### src/rtl/load_store_unit_if.sv
// Memory-side bus between the load/store unit (master) and a single-word memory port (slave).
interface load_store_unit_if;
  logic        bus_req;
  logic        bus_we;
  logic [31:0] bus_addr;
  logic [3:0]  bus_be;
  logic [31:0] bus_wdata;
  logic        bus_ack;
  logic [31:0] bus_rdata;

  modport master (
    output bus_req, bus_we, bus_addr, bus_be, bus_wdata,
    input  bus_ack, bus_rdata
  );

  modport slave (
    input  bus_req, bus_we, bus_addr, bus_be, bus_wdata,
    output bus_ack, bus_rdata
  );
endinterface

### src/rtl/load_store_unit.sv
// RV32I load/store unit: one outstanding word-bus access, lane steering and load extension.
// Optional bus timeout enabled by defining LSU_TIMEOUT_EN.
module load_store_unit #(
  parameter int unsigned TIMEOUT = 16
) (
  input  logic              clk,
  input  logic              reset,
  input  logic              req_valid,
  input  logic              mem_write,
  input  logic [2:0]        funct3,
  input  logic [31:0]       ALUResult,
  input  logic [31:0]       WriteData,
  output logic [31:0]       ReadData,
  output logic              stall,
  output logic              fault,
  output logic [1:0]        fault_code,
  load_store_unit_if.master bus
);

  if (TIMEOUT == 0) begin : g_bad_timeout
    $error("TIMEOUT must be at least 1");
  end

  typedef enum logic [1:0] {StIdle, StBusy, StDone} state_e;

  state_e      state_q, state_d;
  logic        req_q, req_d;
  logic        we_q, we_d;
  logic [31:0] addr_q, addr_d;
  logic [3:0]  be_q, be_d;
  logic [31:0] wdata_q, wdata_d;
  logic [2:0]  f3_q, f3_d;
  logic [1:0]  lane_q, lane_d;
  logic [31:0] rdata_q, rdata_d;
  logic        fault_q, fault_d;
  logic [1:0]  code_q, code_d;

`ifdef LSU_TIMEOUT_EN
  localparam int unsigned CntW = $clog2(TIMEOUT + 1);
  logic [CntW-1:0] cnt_q, cnt_d;
`endif

  logic        illegal, misaligned;
  logic [3:0]  be_sel;
  logic [31:0] wdata_sel;
  logic [7:0]  ld_byte;
  logic [15:0] ld_half;
  logic [31:0] ld_ext;

  // Request decode: funct3[1:0] encodes the access size for both loads and stores.
  always_comb begin
    if (mem_write) illegal = funct3[2] | (funct3[1:0] == 2'b11);
    else           illegal = (funct3[1:0] == 2'b11) | (funct3[2:1] == 2'b11);
    misaligned = ((funct3[1:0] == 2'b01) & ALUResult[0]) |
                 ((funct3[1:0] == 2'b10) & (ALUResult[1:0] != 2'b00));
    unique case (funct3[1:0])
      2'b00: begin
        be_sel    = 4'b0001 << ALUResult[1:0];
        wdata_sel = {4{WriteData[7:0]}};
      end
      2'b01: begin
        be_sel    = ALUResult[1] ? 4'b1100 : 4'b0011;
        wdata_sel = {2{WriteData[15:0]}};
      end
      default: begin
        be_sel    = 4'b1111;
        wdata_sel = WriteData;
      end
    endcase
  end

  always_comb begin
    unique case (lane_q)
      2'd0: ld_byte = bus.bus_rdata[7:0];
      2'd1: ld_byte = bus.bus_rdata[15:8];
      2'd2: ld_byte = bus.bus_rdata[23:16];
      2'd3: ld_byte = bus.bus_rdata[31:24];
    endcase
    ld_half = lane_q[1] ? bus.bus_rdata[31:16] : bus.bus_rdata[15:0];
    case (f3_q)
      3'b000:  ld_ext = {{24{ld_byte[7]}}, ld_byte};
      3'b001:  ld_ext = {{16{ld_half[15]}}, ld_half};
      3'b100:  ld_ext = {24'h0, ld_byte};
      3'b101:  ld_ext = {16'h0, ld_half};
      default: ld_ext = bus.bus_rdata;
    endcase
  end

  always_comb begin
    state_d = state_q;
    req_d   = req_q;
    we_d    = we_q;
    addr_d  = addr_q;
    be_d    = be_q;
    wdata_d = wdata_q;
    f3_d    = f3_q;
    lane_d  = lane_q;
    rdata_d = 32'h0;
    fault_d = 1'b0;
    code_d  = 2'b00;
    stall   = 1'b0;
`ifdef LSU_TIMEOUT_EN
    cnt_d   = cnt_q;
`endif
    unique case (state_q)
      StIdle: begin
        if (req_valid) begin
          if (illegal) begin
            fault_d = 1'b1;
            code_d  = 2'b10;
          end else if (misaligned) begin
            fault_d = 1'b1;
            code_d  = 2'b01;
          end else begin
            stall   = 1'b1;
            state_d = StBusy;
            req_d   = 1'b1;
            we_d    = mem_write;
            addr_d  = {ALUResult[31:2], 2'b00};
            be_d    = be_sel;
            wdata_d = wdata_sel;
            f3_d    = funct3;
            lane_d  = ALUResult[1:0];
`ifdef LSU_TIMEOUT_EN
            cnt_d   = '0;
`endif
          end
        end
      end
      StBusy: begin
        stall = 1'b1;
        // An ack in the terminal-count cycle still completes normally.
        if (bus.bus_ack) begin
          req_d   = 1'b0;
          rdata_d = we_q ? 32'h0 : ld_ext;
          state_d = StDone;
`ifdef LSU_TIMEOUT_EN
        end else if (cnt_q == CntW'(TIMEOUT - 1)) begin
          req_d   = 1'b0;
          fault_d = 1'b1;
          code_d  = 2'b11;
          state_d = StDone;
        end else begin
          cnt_d = cnt_q + 1'b1;
`endif
        end
      end
      StDone:  state_d = StIdle;
      default: state_d = StIdle;
    endcase
    if (!reset) stall = 1'b0;
  end

  always_ff @(posedge clk) begin
    if (!reset) begin
      state_q <= StIdle;
      req_q   <= 1'b0;
      we_q    <= 1'b0;
      addr_q  <= 32'h0;
      be_q    <= 4'h0;
      wdata_q <= 32'h0;
      f3_q    <= 3'b000;
      lane_q  <= 2'b00;
      rdata_q <= 32'h0;
      fault_q <= 1'b0;
      code_q  <= 2'b00;
`ifdef LSU_TIMEOUT_EN
      cnt_q   <= '0;
`endif
    end else begin
      state_q <= state_d;
      req_q   <= req_d;
      we_q    <= we_d;
      addr_q  <= addr_d;
      be_q    <= be_d;
      wdata_q <= wdata_d;
      f3_q    <= f3_d;
      lane_q  <= lane_d;
      rdata_q <= rdata_d;
      fault_q <= fault_d;
      code_q  <= code_d;
`ifdef LSU_TIMEOUT_EN
      cnt_q   <= cnt_d;
`endif
    end
  end

  assign ReadData      = rdata_q;
  assign fault         = fault_q;
  assign fault_code    = code_q;
  assign bus.bus_req   = req_q;
  assign bus.bus_we    = we_q;
  assign bus.bus_addr  = addr_q;
  assign bus.bus_be    = be_q;
  assign bus.bus_wdata = wdata_q;

endmodule

### src/flat_wrapper.sv
// flat-port wrapper written by rule: the top's interface ports become plain ports
module load_store_unit_flat 
#(
  parameter int unsigned TIMEOUT = 16
)
  (clk, reset, req_valid, mem_write, funct3, ALUResult, WriteData, ReadData, stall, fault, fault_code, bus_bus_req, bus_bus_we, bus_bus_addr, bus_bus_be, bus_bus_wdata, bus_bus_ack, bus_bus_rdata);
  load_store_unit_if bus_i ();
  input  logic clk;
  input  logic reset;
  input  logic req_valid;
  input  logic mem_write;
  input  logic [2:0] funct3;
  input  logic [31:0] ALUResult;
  input  logic [31:0] WriteData;
  output logic [31:0] ReadData;
  output logic stall;
  output logic fault;
  output logic [1:0] fault_code;
  output wire logic [$bits(bus_i.bus_req)-1:0] bus_bus_req;
  output wire logic [$bits(bus_i.bus_we)-1:0] bus_bus_we;
  output wire logic [$bits(bus_i.bus_addr)-1:0] bus_bus_addr;
  output wire logic [$bits(bus_i.bus_be)-1:0] bus_bus_be;
  output wire logic [$bits(bus_i.bus_wdata)-1:0] bus_bus_wdata;
  input wire logic [$bits(bus_i.bus_ack)-1:0] bus_bus_ack;
  input wire logic [$bits(bus_i.bus_rdata)-1:0] bus_bus_rdata;
  assign bus_bus_req = bus_i.bus_req;
  assign bus_bus_we = bus_i.bus_we;
  assign bus_bus_addr = bus_i.bus_addr;
  assign bus_bus_be = bus_i.bus_be;
  assign bus_bus_wdata = bus_i.bus_wdata;
  assign bus_i.bus_ack = bus_bus_ack;
  assign bus_i.bus_rdata = bus_bus_rdata;
  load_store_unit #(.TIMEOUT(TIMEOUT)) u_core (.clk(clk), .reset(reset), .req_valid(req_valid), .mem_write(mem_write), .funct3(funct3), .ALUResult(ALUResult), .WriteData(WriteData), .ReadData(ReadData), .stall(stall), .fault(fault), .fault_code(fault_code), .bus(bus_i));
endmodule
### config.mk
export PLATFORM = asap7
export DESIGN_NAME = load_store_unit_flat
export DESIGN_NICKNAME = d
export VERILOG_FILES = /design/src/rtl/load_store_unit_if.sv /design/src/rtl/load_store_unit.sv /design/src/flat_wrapper.sv
export SDC_FILE = /design/constraint.sdc
export NUM_CORES = 1
export LEC_CHECK = 0
export ABC_AREA = 1
export BUFFER_PORTS_ARGS = -buffer_cell BUFx4_ASAP7_75t_R
export CELL_PAD_IN_SITES_DETAIL_PLACEMENT = 1
export CELL_PAD_IN_SITES_GLOBAL_PLACEMENT = 1
export CORE_AREA = 2.5 2.5 16.6 18.2
export CORNER = BC
export CTS_BUF_LIST = BUFx4_ASAP7_75t_R
export CTS_CLUSTER_DIAMETER = 25
export DETAILED_ROUTE_END_ITERATION = 16
export DIE_AREA = 0 0 19.1 20.7
export PLACE_DENSITY = 0.81
export SLEW_MARGIN = 5
export SYNTH_ARGS = -nofsm -noshare
export SYNTH_HDL_FRONTEND = slang
export SYNTH_SLANG_ARGS = --single-unit
### constraint.sdc
# times in ps, capacitances in fF
create_clock -name clk -period 280 [get_ports clk]
set_clock_uncertainty 20 [all_clocks]
set_input_delay 14 -clock clk [delete_from_list [all_inputs] [get_ports clk]]
set_output_delay 14 -clock clk [all_outputs]
set_load 1 [all_outputs]
### asap7_excerpts/config.mk
# From asap7/config.mk (excerpt)
# The design's config.mk overrides what is set with ?=.
export DONT_USE_CELLS          = *x1p*_ASAP7* *xp*_ASAP7*
export DONT_USE_CELLS          += SDF* ICG*
export IO_PLACER_H             ?= M4
export IO_PLACER_V             ?= M5
export MIN_ROUTING_LAYER       ?= M2
export MIN_CLK_ROUTING_LAYER   ?= M4
export MAX_ROUTING_LAYER       ?= M7
### asap7_excerpts/tech.lef
# From asap7/lef/asap7_tech_1x_201209.lef (excerpt)
LAYER M1
  TYPE ROUTING ;
  DIRECTION VERTICAL ;
  PITCH 0.036 ;
  WIDTH 0.018 ;
END M1
LAYER M2
  TYPE ROUTING ;
  DIRECTION HORIZONTAL ;
  WIDTH 0.018 ;
  PITCH 0.045 0.036 ;
END M2
LAYER M3
  TYPE ROUTING ;
  DIRECTION VERTICAL ;
  PITCH 0.036 ;
  WIDTH 0.018 ;
END M3
LAYER M4
  TYPE ROUTING ;
  DIRECTION HORIZONTAL ;
  PITCH 0.048 ;
  WIDTH 0.024 ;
END M4
LAYER M5
  TYPE ROUTING ;
  DIRECTION VERTICAL ;
  PITCH 0.048 ;
  WIDTH 0.024 ;
END M5
LAYER M6
  TYPE ROUTING ;
  DIRECTION HORIZONTAL ;
  PITCH 0.064 ;
  WIDTH 0.032 ;
END M6
LAYER M7
  TYPE ROUTING ;
  DIRECTION VERTICAL ;
  PITCH 0.064 ;
  WIDTH 0.032 ;
  TYPE ROUTING ;
  DIRECTION VERTICAL ;
END M7
# From asap7/lef/asap7sc7p5t_28_R_1x_220121a.lef (excerpt)
SITE asap7sc7p5t
  CLASS CORE ;
  SIZE 0.054 BY 0.270 ;
END asap7sc7p5t
### asap7_excerpts/setRC.tcl
# From asap7/setRC.tcl (excerpt)
# Resistance in kohm and capacitance in fF, per um of wire. Final timing uses extracted values instead.
set_layer_rc -layer M2 -resistance 4.62311E-02 -capacitance 1.84542E-01
set_layer_rc -layer M3 -resistance 3.63251E-02 -capacitance 1.53955E-01
set_layer_rc -layer M4 -resistance 2.03083E-02 -capacitance 1.89434E-01
set_layer_rc -layer M5 -resistance 1.93005E-02 -capacitance 1.71593E-01
set_layer_rc -layer M6 -resistance 1.18619E-02 -capacitance 1.76146E-01
set_layer_rc -layer M7 -resistance 1.25311E-02 -capacitance 1.47030E-01
set_wire_rc -signal -resistance 3.23151E-02 -capacitance 1.73323E-01
set_wire_rc -clock -resistance 5.13971E-02 -capacitance 1.44549E-01
### asap7_excerpts/cells.lib
/* An excerpt, not the whole library; the values are those that the flow read. Cells: for some kinds
   of gate, the type with the most total area after synthesis of run 1. It also covers part of the
   worst setup path after layout of run 1. Delay tables are given for some arcs of that path, cut to
   the rows and columns near its slews and loads. All files have the units and conditions of the
   first. Other cells, attributes and tables are omitted. */
/* asap7/lib/NLDM/asap7sc7p5t_AO_RVT_FF_nldm_211120.lib.gz */
library (asap7sc7p5t_AO_RVT_FF_nldm_211120) {
  delay_model : table_lookup;
  capacitive_load_unit (1,ff);
  leakage_power_unit : "1pW";
  time_unit : "1ps";
  voltage_unit : "1V";
  nom_temperature : 0;
  nom_voltage : 0.77;
  operating_conditions (PVT_0P77V_0C) {
    process : 1;
    temperature : 0;
    voltage : 0.77;
  }
  lu_table_template (delay_template_7x7_x1) {
    variable_1 : input_net_transition;
    variable_2 : total_output_net_capacitance;
  }
  cell (AOI21x1_ASAP7_75t_R) {
    area : 0.11664;
    leakage_power () {
      value : 80.7926;
    }
    pin (Y) {
      direction : output;
      function : "(!A1 * !B) + (!A2 * !B)";
      timing () {
        related_pin : "A1";
        timing_sense : negative_unate;
        timing_type : combinational;
        cell_fall (delay_template_7x7_x1) {
          index_1 ("20, 40");
          index_2 ("0.36, 0.72, 1.44, 2.88");
          values ( \
            "8.44254, 9.59539, 11.6772, 15.1407", \
            "10.4824, 11.9973, 14.7353, 19.315" \
          );
        }
      }
    }
    pin (A1) {
      direction : input;
      capacitance : 1.23979;
    }
    pin (A2) {
      direction : input;
      capacitance : 1.08977;
    }
    pin (B) {
      direction : input;
      capacitance : 1.24162;
    }
  }
}
/* asap7/lib/NLDM/asap7sc7p5t_INVBUF_RVT_FF_nldm_220122.lib.gz */
library (asap7sc7p5t_INVBUF_RVT_FF_nldm_211120) {
  lu_table_template (delay_template_7x7_x1) {
    variable_1 : input_net_transition;
    variable_2 : total_output_net_capacitance;
  }
  cell (BUFx2_ASAP7_75t_R) {
    area : 0.0729;
    pin (Y) {
      direction : output;
      function : "A";
      timing () {
        related_pin : "A";
        timing_sense : positive_unate;
        timing_type : combinational;
        cell_fall (delay_template_7x7_x1) {
          index_1 ("20, 40");
          index_2 ("1.44, 2.88");
          values ( \
            "18.1586, 20.3794", \
            "22.9131, 25.2633" \
          );
        }
      }
    }
    pin (A) {
      direction : input;
      capacitance : 0.577042;
    }
  }
  cell (INVx1_ASAP7_75t_R) {
    area : 0.04374;
    leakage_power () {
      value : 32.6162;
    }
    pin (Y) {
      direction : output;
      function : "!A";
    }
    pin (A) {
      direction : input;
      capacitance : 0.683716;
    }
  }
}
/* asap7/lib/NLDM/asap7sc7p5t_OA_RVT_FF_nldm_211120.lib.gz */
library (asap7sc7p5t_OA_RVT_FF_nldm_211120) {
  lu_table_template (delay_template_7x7_x1) {
    variable_1 : input_net_transition;
    variable_2 : total_output_net_capacitance;
  }
  cell (OAI21x1_ASAP7_75t_R) {
    area : 0.11664;
    leakage_power () {
      value : 91.5746;
    }
    pin (Y) {
      direction : output;
      function : "(!A1 * !A2) + (!B)";
      timing () {
        related_pin : "A2";
        timing_sense : negative_unate;
        timing_type : combinational;
        cell_rise (delay_template_7x7_x1) {
          index_1 ("80, 160, 320");
          index_2 ("1.44, 2.88");
          values ( \
            "20.5181, 26.2519", \
            "27.4966, 34.5892", \
            "38.2257, 47.4283" \
          );
        }
      }
    }
    pin (A1) {
      direction : input;
      capacitance : 1.23921;
    }
    pin (A2) {
      direction : input;
      capacitance : 1.07892;
    }
    pin (B) {
      direction : input;
      capacitance : 1.37889;
    }
  }
}
/* asap7/lib/NLDM/asap7sc7p5t_SIMPLE_RVT_FF_nldm_211120.lib.gz */
library (asap7sc7p5t_SIMPLE_RVT_FF_nldm_250407) {
  lu_table_template (delay_template_7x7) {
    variable_1 : input_net_transition;
    variable_2 : total_output_net_capacitance;
  }
  cell (AND3x1_ASAP7_75t_R) {
    area : 0.08748;
    pin (Y) {
      direction : output;
      function : "(A * B * C)";
      timing () {
        related_pin : "B";
        timing_sense : positive_unate;
        timing_type : combinational;
        cell_rise (delay_template_7x7) {
          index_1 ("20, 40");
          index_2 ("0.72, 1.44, 2.88");
          values ( \
            "19.5793, 22.1907, 26.653", \
            "22.2795, 24.9614, 29.5257" \
          );
        }
      }
    }
    pin (A) {
      direction : input;
      capacitance : 0.653322;
    }
    pin (B) {
      direction : input;
      capacitance : 0.612447;
    }
    pin (C) {
      direction : input;
      capacitance : 0.645417;
    }
  }
  cell (NAND2x1_ASAP7_75t_R) {
    area : 0.08748;
    cell_leakage_power : 73.0228;
    leakage_power () {
      value : 73.0228;
    }
    pin (Y) {
      direction : output;
      function : "(!A) + (!B)";
    }
    pin (A) {
      direction : input;
      capacitance : 1.07898;
    }
    pin (B) {
      direction : input;
      capacitance : 1.08055;
    }
  }
}
/* asap7/lib/NLDM/asap7sc7p5t_SEQ_RVT_FF_nldm_220123.lib */
library (asap7sc7p5t_SEQ_RVT_FF_nldm_220123) {
  lu_table_template (delay_template_7x7) {
    variable_1 : input_net_transition;
    variable_2 : total_output_net_capacitance;
  }
  cell (DFFHQNx1_ASAP7_75t_R) {
    area : 0.2916;
    leakage_power () {
      value : 150.698;
    }
    pin (QN) {
      direction : output;
      function : "IQN";
      timing () {
        related_pin : "CLK";
        timing_sense : non_unate;
        timing_type : rising_edge;
        cell_rise (delay_template_7x7) {
          index_1 ("10, 20, 40");
          index_2 ("1.44, 2.88");
          values ( \
            "38.6193, 44.0722", \
            "41.225, 46.6707", \
            "44.9369, 50.3807" \
          );
        }
      }
    }
    pin (CLK) {
      direction : input;
      capacitance : 0.52201;
    }
    pin (D) {
      direction : input;
      capacitance : 0.62135;
    }
    ff (IQN,IQNN) {
      clocked_on : "CLK";
      next_state : "!D";
    }
  }
}
* Yosys cells after proc, flatten, opt, wreduce, memory -nomap -nowiden *
Cells that the tools add are included.

storage, ports and cells
  register bits = 110
  input bits = 104
  output and inout bits = 106
  logic and storage cells = 78

cells by class
  equality and inequality tests = 15
  shift operators = 1
  muxes and demuxes = 26
  bitwise gates (word level) = 12
  reduce and logical (&&, ||, !) cells = 12

operator list
  kind                                                                   count
  32-bit one-hot mux with 4 select lines                                 1
  32-bit one-hot mux with 2 select lines                                 1
  8-bit one-hot mux with 4 select lines                                  1
  16-bit 2-to-1 mux                                                      1
  1-bit 2-to-1 mux                                                       12
  2-bit equality test, second input constant                             5
  2-bit 2-to-1 mux                                                       5
  2-bit inequality test, second input constant                           4
  4-bit one-hot mux with 2 select lines                                  1
  4-bit AND reduction                                                    2
  4-bit OR reduction                                                     2
  1-bit inverter                                                         7
  2-bit by 1-bit equality test with 1-bit output, second input constant  3
  3-bit equality test, second input constant                             2
  2-bit logical NOT                                                      3
  5-bit AND reduction                                                    1
  4-bit 2-to-1 mux                                                       1
  1-bit one-hot mux with 2 select lines                                  2
  2-bit one-hot mux with 2 select lines                                  1
  2-bit nonzero test                                                     2
  1-bit by 2-bit left shift with 4-bit output, first input constant      1
  3-bit by 1-bit equality test with 1-bit output, second input constant  1
  3-bit logical NOT                                                      1
  1-bit OR                                                               3
  other kinds (2)                                                        3

* Longest topological paths before layout *
Gate-level depths: netlist of run 1.

  word-level depth = 8
  depth in mapped cells = 11
  depth with buffers taken out = 7

* Worst setup path before layout of run 1 *
OpenSTA, ideal clock, no wires.

  path type = reg-to-reg
  from = register u_core.f3_q[0]
  to = register u_core.rdata_q[1], in the netlist u_core.ReadData[1]
  library setup time = 14.7 ps
  arrival = 178.4 ps
  data required time = 245.3 ps
  setup slack = 66.9 ps
  cell stages (with the launch flop) = 8
  buffers on the path = 1
  period minus slack after synthesis = 213.1 ps
  path through = DFFHQNx1 > INVx1 > NOR2x1 > OA21x2 > BUFx2 > INVx2 > AOI211x1 > NOR2x1

on the way
  cells in the longest elaborated chain, start to end = 2
  elaborated cells between the ends (all ways) = 5
  classes of those cells = 3 x eq/ne; 1 x mux; 1 x reduce/logical

ends and longest elaborated chain
  element                                      RTL line                RTL
  start: declaration                           load_store_unit.sv:32   logic [2:0] f3_q, f3_d;
  start signal: assignment                     load_store_unit.sv:162  f3_q <= 3'b000;
  start signal: assignment                     load_store_unit.sv:177  f3_q <= f3_d;
  3-bit equality test (tied with other cells)  load_store_unit.sv:80   case (f3_q)
  32-bit one-hot mux with 4 select lines (*)   load_store_unit.sv:80
  end signal: assignment                       load_store_unit.sv:179  rdata_q <= rdata_d;
  end: declaration                             load_store_unit.sv:34   logic [31:0] rdata_q, rdata_d;

Every way passes the cells marked *; elsewhere a longest branch is shown, timed or not.
A chain may end at the register's enable or synchronous reset.

* Worst setup path after layout of run 1 *
  from = register u_core.state_q[0]
  to = register u_core.addr_q[10], in the netlist u_core.bus.bus_addr[10]

on the way
  cells in the longest elaborated chain, start to end = 2

ends and longest elaborated chain
  element                               RTL line                RTL
  start: declaration                    load_store_unit.sv:26   state_e state_q, state_d;
  start signal: assignment              load_store_unit.sv:156  state_q <= StIdle;
  start signal: assignment              load_store_unit.sv:171  state_q <= state_d;
  2-bit logical NOT                     load_store_unit.sv:105  unique case (state_q)
  4-bit AND reduction (no source line)  n/a
  end signal: assignment                load_store_unit.sv:174  addr_q <= addr_d;
  end: declaration                      load_store_unit.sv:29   logic [31:0] addr_q, addr_d;

Every way passes these cells.

* The excerpt's cells in the synthesized netlist of run 1 *
instances and area
  cell                           count  total area (um2)
  DFFHQNx1                       110    32.076
  AOI21x1                        114    13.297
  NAND2x1                        128    11.197
  OAI21x1                        92     10.731
  INVx1                          129    5.642
  BUFx2                          39     2.843
  AND3x1                         5      0.437
  types not in the excerpt (15)  87     9.215
  all cells                      704    85.439

* Cell delays on the worst setup path of the routed design of run 1 *
With extracted wires. A load is pins plus wire; the timer also models wire resistance, so a delay can differ from the table's value at that load.

launch
  path type = reg-to-reg
  clock arrival at the launching flip-flop = 50.1 ps

arcs
  cell      arc        edges         wire delay to the input (ps)  slew at the input (ps)  fanout  load (fF)  arc delay (ps)
  DFFHQNx1  CLK -> QN  rise -> rise  0.0                           23.5                    2       1.91       43.6
  AND3x1    B -> Y     rise -> rise  0.1                           20.4                    2       2.39       25.0
  OAI21x1   B -> Y     rise -> fall  0.3                           19.1                    2       3.81       16.8
  BUFx6f    A -> Y     fall -> fall  0.3                           23.3                    72      92.62      32.4
  OAI21x1   A2 -> Y    fall -> rise  57.8                          191.4                   1       1.82       31.5
  AOI21x1   A1 -> Y    rise -> fall  0.3                           39.0                    1       0.88       12.5
  BUFx2     A -> Y     fall -> fall  0.1                           22.1                    1       0.84       17.7

at the end point
  arrival = 288.5 ps
  data required time = 310.6 ps
  setup slack = 22.0 ps

==> out/qor.yml, run 1 <==
synth:
  synth_common_cells: "129 x INVx1, 128 x NAND2x1, 114 x AOI21x1"
  netlist_top_cells_area: "DFFHQNx1 38%, AOI21x1 16%, NAND2x1 13%"
  yosysMostFrequentCell: "INVx1"
  ys_types: 22
  synth_cells: 704
  avgSynthCellArea_sq_um: 0.121
  synth_seq_area_share_pct: 37.5
  netlist.area_leader.share_pct: 37.5
  ys_seq_elements: 110
  synth_top_area_cell: "DFFHQNx1"
  netlist_area_sq_um: 85.4
  ys.flop_type: "DFFHQNx1"
  ys_warn_count: 1
  synth-async-reset-ratio_pct: 0
grt:
  grt_overflow: 0
  use_m4_pct: 5.41
  grt_pass1_wl_um: 4330
  grt.total_usage_pct: 8.71
  first_global_vias: 7644
  grt_max_degree: 75
  top_usage_layer: "M3"
  grt_use_m3_pct: 18.1
  use_m2_pct: 16.1
clocking:
  clk_pin_slew_worst_paths_ps: 24
  clock-sinks: 110
  root_buffer: "BUFx4"
  h-tree-depth: 3
  clk_latency_ps: 50
  cts_setup_buffers: 0
  cts_resized: 0
  cts_tree: "built"
  numCtsBuffers: 9
  clockBufferDepth: 2
  hold_buffers: 204
worst_setup_path:
  max_stage_delay_ps: 44
  r2r_start: "u_core.state_q[0]$_SDFFE_PN0P_"
  critPathRequiredTime_ps: 311
  cp_cell_sequence: "AND3x1 -> OAI21x1 -> BUFx6f -> OAI21x1 -> AOI21x1 -> BUFx2"
  cp-end-kind: "register"
  cp.arrival_ps: 289
  critPathCapture: "u_core.bus.bus_addr[10]$_SDFFE_PN0P_"
  crit_type: "reg2reg"
  r2r_slack_ps: 22
  cp-start-kind: "register"
  cp_common_cell: "OAI21x1"
  r2r_end: "u_core.bus.bus_addr[10]$_SDFFE_PN0P_"
  critical_path.startpoint: "u_core.state_q[0]$_SDFFE_PN0P_"
  path_max_fanout: 72
  cp_slowest_cell: "DFFHQNx1"
  reg2reg_depth: 6
sta:
  fin_crit_ps: 258
  slew_viol_final: 0
  tightest_slew_ps: 202
  fmax_ghz: 3.88
  hold_viol: 0
  setup_violations: 0
  max_slew_margin_pct: 36.8
  rsz0062_at_grt: "no"
  whs_ps: 1.14
  fin_crit_sh_pct: 92.1
  setup-tns-final_ps: 0
power_and_ir_drop:
  p_int_uw: 936
  pwr_density_cell_mw_per_mm2: 10300
  peakVddDrop_mv: 3.44
  power.leakage_nw: 90.3
  p_switching_uw: 453
  seqPwrFrac_pct: 45.6
  clock_power_share_pct: 22.3
  pwr-share-comb_pct: 32.1
  swShare_pct: 32.6
final_layout:
  stdcell_area_sq_um: 135
  diodes: 0
  syn_to_final_growth_pct: 58.4
  final_net_count: 1351
  fillers: 1800
  drive_above_1_share_pct: 50.1
place:
  gp_congestion: 0.552
  portBuffers: 207
  placed_cell_area_sq_um: 108
  hpwl_um: 1940
die:
  die_area_sq_um: 395
  rows: 57
  dieHeight_um: 20.7
  fp.dieW_um: 19.1
  initial_core_util_pct: 39.5
  io-pin-count: 210
  core_area_sq_um: 216
min_path:
  hp-class: "in2reg"
routing:
  ant_nets: 0
  drc: 0
  initialDrtViolationCount: 133
  post_drt_wl_per_cell_um: 2.55
  drt_pass1_iterations: 2
  via_per_inst: 6.20
  vias: 8460
  routed_wl_um: 3480
job:
  maxCapViolations: 0
status:
  status: "completed"
## registers in the layout, summed over array words and instances (netlist names)
| name | count |
|---|---|
| u_core.fault_code | 2 |
| u_core.ReadData | 32 |
| u_core.bus.bus_addr | 30 |
| u_core.bus.bus_be | 4 |
| u_core.lane_q | 2 |
| u_core.bus.bus_wdata | 32 |
| u_core.state_q | 2 |
| u_core.fault | 1 |
| u_core.bus.bus_req | 1 |
| u_core.f3_q | 3 |
| u_core.bus.bus_we | 1 |
## worst min-delay path by stage
| stage | from | endpoint | slack [ps] | cells after the start |
|---|---|---|---|---|
| after floorplan | bus_bus_ack | u_core.state_q[1]$_SDFFE_PN0P_ | -6 | 1 |
| after global placement | bus_bus_ack | u_core.state_q[1]$_SDFFE_PN0P_ | 15 | 2 |
| after detailed placement | bus_bus_ack | u_core.state_q[1]$_SDFFE_PN0P_ | 15 | 2 |
| after CTS | bus_bus_rdata[15] | u_core.ReadData[15]$_SDFF_PP0_ | -38 | 3 |
| after global routing | WriteData[9] | u_core.bus.bus_wdata[9]$_SDFFE_PN0P_ | 0.4 | 7 |
| final | WriteData[9] | u_core.bus.bus_wdata[9]$_SDFFE_PN0P_ | 1 | 7 |
## cell type report
| class | count | area [sq um] | area share, % |
|---|---|---|---|
| Multi-Input combinational cell | 412 | 43.4 | 32.1 |
| Tie cell | 2 | 0.0875 | 0.0646 |
| Tap cell | 114 | 3.32 | 2.46 |
| Timing Repair Buffer | 579 | 48.9 | 36.1 |
| Inverter | 133 | 5.89 | 4.35 |
| Sequential cell | 110 | 32.1 | 23.7 |
| Clock buffer | 10 | 1.02 | 0.754 |
| Clock inverter | 5 | 0.627 | 0.463 |
## cell usage in the layout (no fill, tap or decap), types with 2 or more instances in the layout
cell	Yosys	layout
OA21x2	5	5
BUFx6f	6	7
NAND2x1	128	128
AND3x1	5	5
AOI22x1	10	10
OAI21x1	92	92
BUFx3	2	9
AO21x1	19	19
TIELOx1	1	2
BUFx2	39	356
AND2x2	19	19
NOR2x1	7	7
NOR2x2	2	2
INVx1	129	128
BUFx4	0	217
DFFHQNx1	110	110
OR2x2	2	2
NAND3x1	7	7
AOI21x1	114	114
INVx2	4	7
## routing by layer
metal	vias to the layer above	routed length [um]
M1	3282	-
M2	4590	1120
M3	453	1830
M4	133	382
M5	2	144
M6	0	0
M7	-	0
## through the flow
step	utilization [%]	power, mW	instances	worst slack, ps
final	62.6	1.39	1365	22.0
after global routing	62.6	1.43	1365	19.0
after CTS	57.5	1.34	1213	26.2
after detailed placement	49.9	0.996	994	57.0
after global placement	49.9	0.994	994	59.0
after floorplan	-	0.875	705	66.9
## power by group through the flow
stage	registers, mW	clock network, mW	logic [mW]
6_report	0.634	0.309	0.446
5_1_grt	0.635	0.327	0.463
4_1_cts	0.633	0.310	0.393
3_5_place_dp	0.657	0	0.338
3_3_place_gp	0.657	0	0.337
2_1_floorplan	0.655	0	0.220
## critical path, delay by kind of cell (launching register included)
kind	cells	cell delay [ps]
AOI/OAI and AO/OA	3	61
DFF	1	44
buffers and inverters	2	50
and+or+nand+nor	1	25
## logic make-up after synthesis
| kind of cell | count (synthesis) | share of synthesized area (%) |
|---|---|---|
| flops | 110 | 37.5 |
| other cells | 1 | 0.0512 |
| compound gates | 241 | 32.6 |
| simple gates | 171 | 18.3 |
| buf+inv | 181 | 11.6 |
(Power assumes the default switching activity.)
==> run 2: changes to the inputs <==
MAX_ROUTING_LAYER = M5   (was unset)
==> out/qor.yml, run 2 (synthesized netlist as in run 1, its figures left out) <==
clocking:
  root_buffer: "BUFx4"
  clockBufferDepth: 2  # unchanged
  clock-sinks: 110  # unchanged
  numCtsBuffers: 9  # unchanged
  h-tree-depth: 3  # unchanged
  cts_resized: 0  # unchanged
  clk_pin_slew_worst_paths_ps: 30  # +6 ps
  cts_tree: "built"
  clk_latency_ps: 52  # +2 ps
grt:
  grt_pass1_wl_um: 4240  # -2.1%
  grt.total_usage_pct: 11.1  # +2.4 points
  grt_max_degree: 75  # unchanged
  grt_overflow: 0  # unchanged
  first_global_vias: 7549  # -1.2%
power_and_ir_drop:
  total_power_mw: 1.40  # +0.98%
  peakVddDrop_mv: 4.19  # +22%
  power.leakage_nw: 90.4  # +0.11%
  pwr_density_cell_mw_per_mm2: 10300  # +0.83%
worst_setup_path:
  reg2reg_depth: 7  # +1
  r2r_slack_ps: 35  # +13 ps
  cp.arrival_ps: 270  # -19 ps
  path_max_fanout: 10  # -86%
  cp-end-kind: "register"
  crit_type: "reg2reg"
  r2r_end: "u_core.ReadData[19]$_SDFF_PP0_"
  r2r_start: "u_core.lane_q[1]$_SDFFE_PN0P_"
  critPathRequiredTime_ps: 304  # -6 ps
  cp-start-kind: "register"
routing:
  drc: 0  # unchanged
  via_per_inst: 6.15  # -0.80%
  initialDrtViolationCount: 116  # -13%
  vias: 8417  # -0.51%
  ant_nets: 0  # unchanged
  post_drt_wl_per_cell_um: 2.56  # +0.19%
  routed_wl_um: 3500  # +0.49%
  drt_pass1_iterations: 4  # +2
sta:
  slew_viol_final: 0  # unchanged
  fin_crit_ps: 245  # -12.5 ps
  fmax_ghz: 4.07  # +5.1%
  setup-tns-final_ps: 0  # unchanged
  max_slew_margin_pct: 52.6  # +16 points
  hold_viol: 1  # +1
  rsz0062_at_grt: "no"
  whs_ps: -1.48  # -2.62 ps
  tightest_slew_ps: 152  # -50.7 ps
  setup_violations: 0  # unchanged
  fin_crit_sh_pct: 87.7  # -4.5 points
place:
  gp_congestion: 0.581  # +5.2%
  portBuffers: 207  # unchanged
  placed_cell_area_sq_um: 108  # -0.14%
  hpwl_um: 1910  # -1.9%
die:
  dieHeight_um: 20.7  # unchanged
  initial_core_util_pct: 39.5  # unchanged
  die_area_sq_um: 395  # unchanged
  rows: 57  # unchanged
  core_area_sq_um: 216  # unchanged
  fp.dieW_um: 19.1  # unchanged
  io-pin-count: 210  # unchanged
final_layout:
  final_util_pct: 62.7  # +0.094 points
  drive_above_1_share_pct: 50.3  # +0.16 points
  final_net_count: 1354  # +0.22%
  diodes: 0  # unchanged
  stdcell_area_sq_um: 136  # +0.15%
  syn_to_final_growth_pct: 58.7
  final_cell_mix: "360 x BUFx2, 216 x BUFx4, 128 x INVx1, 128 x NAND2x1, 114 x AOI21x1"
  layout_commonest_cell: "BUFx2"
min_path:
  min_to: "u_core.ReadData[1]$_SDFF_PP0_"
  worstHoldStart: "bus_bus_rdata[17]"
  hp-class: "in2reg"
  worst_hold_path.num_cells: 6  # -1
status:
  failed_checks: "hold timing"
  status: "complete, but fails checks"
job:
  maxCapViolations: 0  # unchanged
run 2: how the worst max path moves through the flow:
stage / from / endpoint / slack [ps] / depth (start not counted)
6_report: u_core.lane_q[1]$_SDFFE_PN0P_ / u_core.ReadData[19]$_SDFF_PP0_ / 35 / 7
2_1_floorplan: u_core.f3_q[0]$_SDFFE_PN0P_ / u_core.ReadData[1]$_SDFF_PP0_ / 67 / 7
3_5_place_dp: funct3[1] / u_core.fault$_SDFF_PN0_ / 50 / 6
4_1_cts: u_core.lane_q[1]$_SDFFE_PN0P_ / u_core.ReadData[25]$_SDFF_PP0_ / 43 / 7
5_1_grt: u_core.lane_q[1]$_SDFFE_PN0P_ / u_core.ReadData[27]$_SDFF_PP0_ / 30 / 7
3_3_place_gp: funct3[1] / u_core.fault$_SDFF_PN0_ / 50 / 6
run 2: repair_timing:
item,in CTS,in global routing
setup buffers,0,0
hold buffers,205,155
hold endpoints to repair,110,66
run 2: metal layers:
metal	vias to the layer above	part of all wire (%)	global-route usage, %	routed length (um)
M3	458	54	17.6	1900
M6	0	0	-	0
M4	115	9.3	5.13	326
M5	0	3.8	2.90	134
M2	4555	33	15.9	1140
M7	-	0	-	0
M1	3289	-	-	-
run 2: cell type report:
type / instances / area (sq um)
Inverter: 133 / 5.89
Clock buffer: 9 / 0.919
Fill cell: 1790 / 80.5
Sequential cell: 110 / 32.1
Tap cell: 114 / 3.32
Tie cell: 2 / 0.0875
Timing Repair Buffer: 582 / 49.0
Clock inverter: 7 / 0.787
Multi-Input combinational cell: 412 / 43.4
run 2: critical path, cell delays in order, from the launching register on:
cell      delay (ps)
DFFHQNx1          70
BUFx3             30
OAI21x1           14
AND2x2            18
AOI21x1           22
BUFx6f            27
AOI21x1           11
BUFx2             18
run 2: where the power goes:
part	switching (mW)	total, mW	internal, mW
combinational	0.231	0.445	0.214
sequential	0.0107	0.634	0.624
clock	0.229	0.323	0.0939
run 2: stage by stage:
stage	hold slack [ps]	worst slack (ps)	std cells
final	-1.48	34.6	1369
after global routing	-2.84	30.1	1369
after CTS	-38.2	43.5	1214
after detailed placement	15.1	50.1	993
after global placement	15.1	50.4	993
after floorplan	-5.99	66.9	705
==> run 3: changes to the inputs <==
CORE_AREA = 2.5 2.5 21.5 14.2   (was 2.5 2.5 16.6 18.2)
DIE_AREA = 0 0 24 16.7   (was 0 0 19.1 20.7)
==> out/qor.yml, run 3 (synthesized netlist as in run 1, its figures left out) <==
power_and_ir_drop:
  swShare_pct: 32.6  # -0.95 points
  peakVddDrop_mv: 4.55  # +8.5%
  total_power_mw: 1.38  # -1.5%
  p_switching_uw: 450  # -4.3%
  seqPwrFrac_pct: 45.9  # +0.7 points
  power.leakage_nw: 90.5  # +0.12%
  pwr_density_cell_mw_per_mm2: 10300  # -0.83%
  clock_power_share_pct: 21.7  # -1.3 points
  p_int_uw: 930  # -0.14%
  pwr-share-comb_pct: 32.5  # +0.8 points
clocking:
  h-tree-depth: 3  # unchanged
  cts_resized: 0  # unchanged
  cts_tree: "built"
  root_buffer: "BUFx4"
  clk_latency_ps: 52  # about the same
  clock-sinks: 110  # unchanged
  clk_pin_slew_worst_paths_ps: 24  # -6 ps
  cts_setup_buffers: 0  # unchanged
  clockBufferDepth: 2  # unchanged
  numCtsBuffers: 9  # unchanged
grt:
  grt.total_usage_pct: 11.2  # +0.083 points
  first_global_vias: 7392  # -2.1%
  grt_pass1_wl_um: 4330  # +2.2%
  grt_overflow: 0  # unchanged
  grt_max_degree: 75  # unchanged
die:
  core_area_sq_um: 215  # -0.53%
  rows: 42  # -26%
  dieHeight_um: 16.7  # -19%
  initial_core_util_pct: 39.8  # +0.21 points
  fp.dieW_um: 24  # +26%
  die_area_sq_um: 401  # +1.4%
  io-pin-count: 210  # unchanged
worst_setup_path:
  critical_path_depth: 8  # +1
  worst_path_dominant_cell_family: "buffers and inverters"
  cp_cell_sequence: "AND3x1 -> OAI21x1 -> NOR2x2 -> BUFx6f -> NAND2x1 -> BUFx2 -> AOI21x1 -> BUFx2"
  r2r_slack_ps: 36  # +2 ps
  critical_path.startpoint: "u_core.state_q[0]$_SDFFE_PN0P_"
  cp_common_cell: "BUFx2"
  reg2reg_depth: 8  # +1
  cp.arrival_ps: 268  # -2 ps
  critPathCapture: "u_core.bus.bus_wdata[7]$_SDFFE_PN0P_"
  r2r_end: "u_core.bus.bus_wdata[7]$_SDFFE_PN0P_"
  cp-end-kind: "register"
  crit_type: "reg2reg"
  cp_num_buf_inv: 3  # unchanged
  cp-start-kind: "register"
  critPathRequiredTime_ps: 305  # about the same
  path_max_fanout: 40  # +30
  r2r_start: "u_core.state_q[0]$_SDFFE_PN0P_"
  max_stage_delay_ps: 44  # -26 ps
  cp_slowest_cell: "DFFHQNx1"
routing:
  routed_wl_um: 3340  # -4.6%
  initialDrtViolationCount: 103  # -11%
  ant_nets: 0  # unchanged
  vias: 8403  # -0.17%
  via_per_inst: 6.28  # +2.1%
  post_drt_wl_per_cell_um: 2.49  # -2.4%
  drc: 0  # unchanged
  drt_pass1_iterations: 4  # unchanged
sta:
  rsz0062_at_grt: "no"
  hold_viol: 0  # -1
  fin_crit_ps: 244  # -1.69 ps
  fmax_ghz: 4.10  # +0.69%
  tightest_slew_ps: 155  # +3.38 ps
  setup-tns-final_ps: 0  # unchanged
  fin_crit_sh_pct: 87.0  # -0.60 points
  setup_violations: 0  # unchanged
  max_slew_margin_pct: 51.6  # -1.1 points
  whs_ps: 2.31  # +3.79 ps
  slew_viol_final: 0  # unchanged
final_layout:
  layout_commonest_cell: "BUFx2"
  diodes: 0  # unchanged
  syn_to_final_growth_pct: 57.5
  fillers: 1775  # -0.84%
  final_net_count: 1354  # unchanged
  multi_input_area_sq_um: 43.4  # unchanged
  seq_area_sq_um: 32.1  # unchanged
  final_cell_mix: "362 x BUFx2, 216 x BUFx4, 128 x INVx1, 128 x NAND2x1, 114 x AOI21x1"
  drive_above_1_share_pct: 50.2  # about the same
place:
  portBuffers: 207  # unchanged
  gp_congestion: 0.578  # -0.52%
  hpwl_um: 1950  # +2.4%
min_path:
  hp-class: "in2reg"
status:
  status: "completed"
job:
  maxCapViolations: 0  # unchanged
run 3: cell count changes in the layout (fill, tap and decap cells not counted):
| cell | previous run | this run |
|---|---|---|
| BUFx2 | 360 | 362 |
| BUFx24 | 0 | 1 |
| BUFx3 | 9 | 8 |
| BUFx6f | 6 | 4 |
| CKINVDCx5p33 | 1 | 0 |
| INVx3 | 2 | 1 |
| INVx4 | 1 | 2 |
run 3: how the worst min path moves through the flow:
stage / depth (start not counted) / slack, ps / end / from
6_report: 7 / 2 / u_core.bus.bus_wdata[10]$_SDFFE_PN0P_ / WriteData[10]
3_3_place_gp: 2 / 15 / u_core.state_q[1]$_SDFFE_PN0P_ / bus_bus_ack
5_1_grt: 7 / 0.4 / u_core.bus.bus_wdata[25]$_SDFFE_PN0P_ / WriteData[25]
4_1_cts: 3 / -39 / u_core.ReadData[26]$_SDFF_PP0_ / bus_bus_rdata[26]
2_1_floorplan: 1 / -6 / u_core.state_q[1]$_SDFFE_PN0P_ / bus_bus_ack
3_5_place_dp: 2 / 15 / u_core.state_q[1]$_SDFFE_PN0P_ / bus_bus_ack
run 3: what timing repair did:
action / CTS / global route
hold buffers: 197 / 165
setup endpoints to repair: 0 / 0
endpoints found under the hold margin: 110 / 68
run 3: through the flow:
stage	std cells	worst slack, ps	utilization (%)	instance area, sq um
floorplan	705	66.9	-	85.5
global placement	961	57.2	49.7	107
detailed placement	961	54.9	49.7	107
CTS	1173	47.2	57.0	123
global route	1338	36.8	62.6	135
finish	1338	36.3	62.6	135
run 3: power groups by stage:
stage	sequential (mW)	combinational [mW]	clock, mW
6_report	0.633	0.448	0.299
5_1_grt	0.635	0.465	0.320
2_1_floorplan	0.655	0.220	0
4_1_cts	0.633	0.394	0.304
3_3_place_gp	0.656	0.339	0
3_5_place_dp	0.657	0.341	0
run 3: cell type report:
type                            instances  share of cell area (%)
Sequential cell                       110                    23.8
Timing Repair Buffer                  582                    36.6
Clock inverter                          6                   0.358
Tie cell                                2                  0.0650
Inverter                              133                    4.38
Clock buffer                            9                   0.683
Multi-Input combinational cell        412                    32.3
Tap cell                               84                    1.82
run 3: routing by layer:
layer	vias up	GRT usage, %	wire, um
M4	141	4.90	321
M5	0	3.55	188
M7	-	-	0
M2	4514	17.3	1160
M3	460	16.4	1670
M1	3288	-	-
M6	0	-	0
run 3: worst reg2reg max path, delay by kind of cell, from the launching register on:
| family | cells | stage delay, ps |
|---|---|---|
| buffers and inverters | 3 | 68 |
| and+or+nand+nor | 3 | 77 |
| AOI/OAI and AO/OA | 2 | 28 |
| DFF | 1 | 44 |
